==> src/rtl/vppm_pkg.sv <==
`default_nettype none
// ============================================================================
//  Module      : vppm_pkg
//  Description : Shared constants for the VPPM demodulator slice: state
//                encoding of the decision FSM and default geometry.
//  Revision    : 1.0  initial release
// ============================================================================
package vppm_pkg;

    // Default symbol geometry
    localparam int c_SPS_DEFAULT   = 32;
    localparam int c_NBCNT_DEFAULT = 8;

    // Decision FSM state encoding
    localparam logic [0:0] ST_IDLE = 1'b0;
    localparam logic [0:0] ST_RX   = 1'b1;

endpackage : vppm_pkg
`default_nettype wire

==> src/rtl/vppm_slicer.sv <==
`default_nettype none
// ============================================================================
//  Module      : vppm_slicer
//  Description : Hysteresis slicer for the filtered sample stream. Produces
//                the light level of the current valid sample and a rise flag
//                (0->1 between consecutive valid samples).
//  Revision    : 1.0  initial release
// ============================================================================
module vppm_slicer #(
    parameter int NBITS1 = 16
) (
    input  logic                     clk,
    input  logic                     rst,
    input  logic signed [NBITS1-1:0] sample_in,
    input  logic                     sample_valid,
    input  logic signed [NBITS1-1:0] thresh_hi,
    input  logic signed [NBITS1-1:0] thresh_lo,
    output logic                     level,
    output logic                     rise
);

    logic r_level;
    logic w_level_next;

    // Level the current sample resolves to; the rising threshold wins when
    // both thresholds are satisfied, otherwise the previous level is held.
    always_comb begin
        w_level_next = r_level;
        if (sample_in >= thresh_hi) begin
            w_level_next = 1'b1;
        end else if (sample_in <= thresh_lo) begin
            w_level_next = 1'b0;
        end
    end

    // Remember the level of the last valid sample for rise detection
    always_ff @(posedge clk) begin
        if (rst) begin
            r_level <= 1'b0;
        end else if (sample_valid) begin
            r_level <= w_level_next;
        end
    end

    // Current-sample level is exposed combinationally so the demodulator can
    // count the very sample that caused a rise.
    assign level = w_level_next;
    assign rise  = sample_valid & w_level_next & ~r_level;

endmodule : vppm_slicer
`default_nettype wire

==> src/rtl/vppm_demod.sv <==
`default_nettype none
// ============================================================================
//  Module      : vppm_demod
//  Description : VPPM demodulator. Slices filtered samples with hysteresis,
//                acquires symbol timing from a rise after a dark period and
//                decides one bit per symbol by comparing high-sample counts
//                of the two symbol halves.
//  Config      : DUTY_OUT_EN - adds duty_out, the high-sample total of each
//                decided symbol (dimming estimate).
//  Revision    : 1.0  initial release
// ============================================================================
module vppm_demod
    import vppm_pkg::*;
#(
    parameter int NBITS1 = 16,
    parameter int SPS    = c_SPS_DEFAULT,
    parameter int NBCNT  = c_NBCNT_DEFAULT
) (
    input  logic                     clk,
    input  logic                     rst,
    input  logic signed [NBITS1-1:0] sample_in,
    input  logic                     sample_valid,
    input  logic signed [NBITS1-1:0] thresh_hi,
    input  logic signed [NBITS1-1:0] thresh_lo,
    output logic                     bit_out,
    output logic                     bit_valid,
    output logic                     bit_err,
    output logic                     locked,
    output logic                     frame_end
`ifdef DUTY_OUT_EN
    ,
    output logic [NBCNT-1:0]         duty_out
`endif
);

    localparam logic [NBCNT-1:0] c_SPS  = NBCNT'(SPS);
    localparam logic [NBCNT-1:0] c_HALF = NBCNT'(SPS / 2);
    localparam logic [NBCNT-1:0] c_LAST = NBCNT'(SPS - 1);
    localparam logic [NBCNT-1:0] c_ONE  = NBCNT'(1);

    logic [0:0]       r_state;
    logic [NBCNT-1:0] r_low_run;
    logic [NBCNT-1:0] r_sym_idx;
    logic [NBCNT-1:0] r_cnt_a;
    logic [NBCNT-1:0] r_cnt_b;
    logic             r_bit_out;
    logic             r_bit_valid;
    logic             r_bit_err;
    logic             r_frame_end;

    logic             w_level;
    logic             w_rise;
    logic             w_in_a;
    logic             w_last;
    logic             w_dark;
    logic [NBCNT-1:0] w_cnt_a_next;
    logic [NBCNT-1:0] w_cnt_b_next;

    vppm_slicer #(
        .NBITS1       (NBITS1)
    ) u_slicer (
        .clk          (clk),
        .rst          (rst),
        .sample_in    (sample_in),
        .sample_valid (sample_valid),
        .thresh_hi    (thresh_hi),
        .thresh_lo    (thresh_lo),
        .level        (w_level),
        .rise         (w_rise)
    );

    // Half-counts including the current sample, so the last sample of a
    // symbol takes part in its own decision.
    always_comb begin
        w_in_a       = (r_sym_idx < c_HALF);
        w_last       = (r_sym_idx == c_LAST);
        w_cnt_a_next = r_cnt_a;
        w_cnt_b_next = r_cnt_b;
        if (w_level) begin
            if (w_in_a) begin
                w_cnt_a_next = r_cnt_a + c_ONE;
            end else begin
                w_cnt_b_next = r_cnt_b + c_ONE;
            end
        end
        w_dark = (w_cnt_a_next == '0) && (w_cnt_b_next == '0);
    end

    // Acquisition / decision FSM with symbol counters and output strobes
    always_ff @(posedge clk) begin
        if (rst) begin
            r_state     <= ST_IDLE;
            r_low_run   <= '0;
            r_sym_idx   <= '0;
            r_cnt_a     <= '0;
            r_cnt_b     <= '0;
            r_bit_out   <= 1'b0;
            r_bit_valid <= 1'b0;
            r_bit_err   <= 1'b0;
            r_frame_end <= 1'b0;
        end else begin
            r_bit_valid <= 1'b0;
            r_frame_end <= 1'b0;
            if (sample_valid) begin
                case (r_state)
                    ST_IDLE: begin
                        if (w_rise && (r_low_run == c_SPS)) begin
                            // Rising sample is index 0 of the first symbol;
                            // counters are already clear in idle.
                            r_state   <= ST_RX;
                            r_cnt_a   <= w_cnt_a_next;
                            r_cnt_b   <= w_cnt_b_next;
                            r_sym_idx <= c_ONE;
                            r_low_run <= '0;
                        end else if (w_level) begin
                            r_low_run <= '0;
                        end else if (r_low_run != c_SPS) begin
                            r_low_run <= r_low_run + c_ONE;
                        end
                    end
                    ST_RX: begin
                        if (w_last) begin
                            r_sym_idx <= '0;
                            r_cnt_a   <= '0;
                            r_cnt_b   <= '0;
                            if (w_dark) begin
                                // A fully dark symbol ends the frame and
                                // already counts as a full low run.
                                r_state     <= ST_IDLE;
                                r_frame_end <= 1'b1;
                                r_low_run   <= c_SPS;
                            end else begin
                                r_bit_valid <= 1'b1;
                                r_bit_out   <= (w_cnt_b_next > w_cnt_a_next);
                                r_bit_err   <= (w_cnt_b_next == w_cnt_a_next);
                            end
                        end else begin
                            r_sym_idx <= r_sym_idx + c_ONE;
                            r_cnt_a   <= w_cnt_a_next;
                            r_cnt_b   <= w_cnt_b_next;
                        end
                    end
                    default: begin
                        r_state <= ST_IDLE;
                    end
                endcase
            end
        end
    end

`ifdef DUTY_OUT_EN
    logic [NBCNT-1:0] r_duty;

    // Dimming estimate: total high samples of each decided symbol
    always_ff @(posedge clk) begin
        if (rst) begin
            r_duty <= '0;
        end else if (sample_valid && (r_state == ST_RX) && w_last && !w_dark) begin
            r_duty <= w_cnt_a_next + w_cnt_b_next;
        end
    end

    assign duty_out = r_duty;
`endif

    assign bit_out   = r_bit_out;
    assign bit_valid = r_bit_valid;
    assign bit_err   = r_bit_err;
    assign frame_end = r_frame_end;
    assign locked    = (r_state == ST_RX);

endmodule : vppm_demod
`default_nettype wire

==> config.mk <==
export PLATFORM = asap7
export DESIGN_NAME = vppm_demod
export DESIGN_NICKNAME = d
export VERILOG_FILES = /design/src/rtl/vppm_pkg.sv /design/src/rtl/vppm_slicer.sv /design/src/rtl/vppm_demod.sv
export SDC_FILE = /design/constraint.sdc
export NUM_CORES = 1
export LEC_CHECK = 0
export BUFFER_PORTS_ARGS = -buffer_cell BUFx3_ASAP7_75t_R
export CAP_MARGIN = 20
export CELL_PAD_IN_SITES_DETAIL_PLACEMENT = 0
export CELL_PAD_IN_SITES_GLOBAL_PLACEMENT = 1
export CORE_MARGIN = 0.75
export CORE_UTILIZATION = 50
export CORNER = BC
export CTS_BUF_LIST = BUFx2_ASAP7_75t_R
export CTS_CLUSTER_SIZE = 24
export DETAILED_ROUTE_END_ITERATION = 10
export PLACE_DENSITY_LB_ADDON = 0.1
export SETUP_SLACK_MARGIN = 10.0
export SYNTH_ARGS = -nofsm -noshare
export SYNTH_HDL_FRONTEND = slang
export SYNTH_SLANG_ARGS = --single-unit
==> constraint.sdc <==
# times in ps, capacitances in fF
create_clock -name clk -period 670 [get_ports clk]
set_input_delay 100.5 -clock clk [delete_from_list [all_inputs] [get_ports clk]]
set_output_delay 100.5 -clock clk [all_outputs]
set_load 2 [all_outputs]
==> results.cfg <==
[hold_path]
timing.hold.worst.class = reg2reg
worst_hold_path.num_cells = 1

[clock_tree]
numCtsBuffers = 5
cts.reportedPaths.clkPinSlew_ps = 30
tritoncts_clock_tree = built
cts.sinks = 38
cts_htree_levels = 2
cts_hold_buf = 0
clk_latency_ps = 42
cts_setup_buffers = 0
clk_path_buf_depth = 2
cts_repair_resize_count = 0
cts_root_buffer = BUFx2

[critical_path]
reg2reg_depth = 12
cells_along_the_critical_path = BUFx3 > XNOR2x2 > OA21x2 > AND3x4 > AND5x1 > OAI21x1 > AO21x1 > NAND2x1 > AND4x1 > NOR2x1 > AO21x1 > INVx1 > AO32x1 > AND2x2
worst-path-stages = 14
crit_required_ps = 703
cpPeakStageDelay_ps = 52
critical_path.top_delay_family = simple AND/OR/NAND/NOR gates
critical-path-slowest-cell = AO21x1
critPathKind = in2reg
path_common_cell = AO21x1
worstPathArrival_ps = 494
cp.buffers_inverters = 2
setup.worst_path.start_class = input port
critPathMaxFanout = 21
worstSetupEndpointType = flop

[outcome]
outcome = finished clean

[global_route]
globalRoute.totalOverflow = 0
grt_pass1_vias = 3620
grt_usage = 0.0897
grt_pass1_wl_mm = 1.61
grt_start_max_net_pins = 22

[finish]
antenna_cells_inserted = 0
fillCellCount = 587
drive_gt1_frac = 0.393
area.growth.synth_to_final_pct = 12.3
instances_no_fill = 545
final_nets = 523
regArea_um2 = 11.1
multiInputGateArea_um2 = 35.3

[logic_synthesis]
postSynthNetCount = 477
seq_area_frac_synth = 0.220
number_of_register_bits_inferred_by_synthesis = 38
postSynthCellCount = 426
synth_most_common_cell = INVx1
netlist.area_leader.share = 0.220
netlist.top_cell.by_area = DFFHQNx1
ys_top_cells_by_count = 58 x INVx1, 38 x DFFHQNx1, 34 x AO21x1
number_of_warnings_printed_during_yosys_synthesis = 1
asyncSetResetFlopFracSynth = 0
synth.cell_area_um2 = 50.3
syn_avg_cell_area_um2 = 0.118
synth_cell_types = 41
postSynth.topFlopCell = DFFHQNx1
synth.area.top_cells = DFFHQNx1 22%, XNOR2x2 8.9%, AO21x1 5.9%, INVx1 5.0%, AND2x2 4.5%

[floorplanning]
floorplan.initialDensity = 0.518
dieWidth_um = 11.5
std_cell_rows = 36
dieArea_um2 = 133
io-pin-count = 56
design.core.area_um2 = 97.1
die_y_um = 11.5

[drt]
postRouteAntennaNets = 0
drt_wl_total_um = 981
drt_pass1_iterations = 2
dr.first_iter.drc_count = 99
detailroute.wirelength.m4_um = 77
via_density = 7.20
m2_wire_length_um = 406
via_count = 3924
wl_m3_um = 481
drc = 0
drt-wirelength-per-cell_um = 1.80

[place]
hpwl_after_detailed_placement_um = 787
placed_cells = 537
port_buffers = 55
place.gp.congestion = 0.563

[timing]
slew_headroom = 0.660
fin_tns_setup_ps = 0
timing.final.crit_share = 0.688
clk_skew_ps = 5.51
rsz0062_at_grt = no
worstMarginPinSlew_ps = 109
top_achievable_clock_speed_mhz = 2170
count_of_final_setup_violators = 0
finalHoldViolCount = 0
final_max_slew_viol_count = 0
min_clock_period_post_route_ps = 461

[flow_run]
maxCapViolCount = 0

[pwr]
worst_ir_drop_vdd_mv = 1.21
leakage_nw = 37.4
power-per-cell-area_nw_per_um2 = 3390
[state kept, by name (all words and copies together) (netlist names)]
name / flops
bit_valid: 1
r_cnt_b: 8
bit_out: 1
r_low_run: 8
r_sym_idx: 8
bit_err: 1
u_slicer.r_level: 1
frame_end: 1
r_cnt_a: 8
locked: 1
[power by group]
part           internal (mW)  leakage [nW]  switching (mW)
sequential            0.0866          6.26         0.00179
combinational         0.0305          30.8          0.0286
clock                 0.0122         0.348          0.0321
[cells by family after synthesis]
logic type,Yosys count,synth area share
flip-flops,38,0.220
XOR/XNOR,41,0.131
AND/OR/NAND/NOR,139,0.258
adder cells (fa/ha/maj),6,0.0156
buffers and inverters,76,0.0782
AO/OA/AOI/OAI,126,0.296
[cell usage in the layout, fill, tap and decap left out, drive strengths merged, types with 17 or more instances in the layout]
cell type  synthesis  final
INV               60     63
BUF               16     60
DFFHQN            38     38
AO21              34     34
XNOR2             31     31
AND2              26     26
NOR2              24     24
NAND2             18     18
OR3               17     17
[path summary, 6_finish.rpt]
check	startpoint	endpoint	slack [ps]
setup / recovery	sample_in[13]	r_cnt_b[6]$_SDFFE_PP0P_	209
hold / removal	bit_err$_SDFFE_PP0P_	bit_err$_SDFFE_PP0P_	41
setup reg to reg	r_sym_idx[5]$_SDFFE_PP0P_	r_low_run[6]$_SDFFE_PP0P_	297
hold reg to reg	bit_err$_SDFFE_PP0P_	bit_err$_SDFFE_PP0P_	41
[metal layers]
layer  vias up  share of wire  global-route usage
M6           0              0                   0
M1        1592              -                   -
M7           -              0                   0
M5           0          0.016              0.0155
M4          29          0.078              0.0257
M3         185           0.49               0.188
M2        2118           0.41               0.204
[stage by stage]
stage / hold WS [ps] / power (mW) / util / cell area [µm²] / setup WS [ps]
finish: 41.4 / 0.192 / 0.582 / 56.6 / 209
global route: 43.2 / 0.197 / 0.582 / 56.6 / 193
CTS: 41.8 / 0.192 / 0.582 / 56.6 / 208
detailed placement: 40.5 / 0.151 / 0.577 / 56.0 / 159
global placement: 40.7 / 0.151 / 0.577 / 56.0 / 168
floorplan: 39.0 / 0.136 / - / 50.3 / 258
[cell type report]
| class | instances | area share |
|---|---|---|
| Clock inverter | 3 | 0.00361 |
| Timing Repair Buffer | 55 | 0.0851 |
| Clock buffer | 5 | 0.00644 |
| Multi-Input combinational cell | 312 | 0.625 |
| Sequential cell | 38 | 0.196 |
| Tap cell | 72 | 0.0371 |
| Inverter | 60 | 0.0472 |
(Power assumes the default switching activity.)
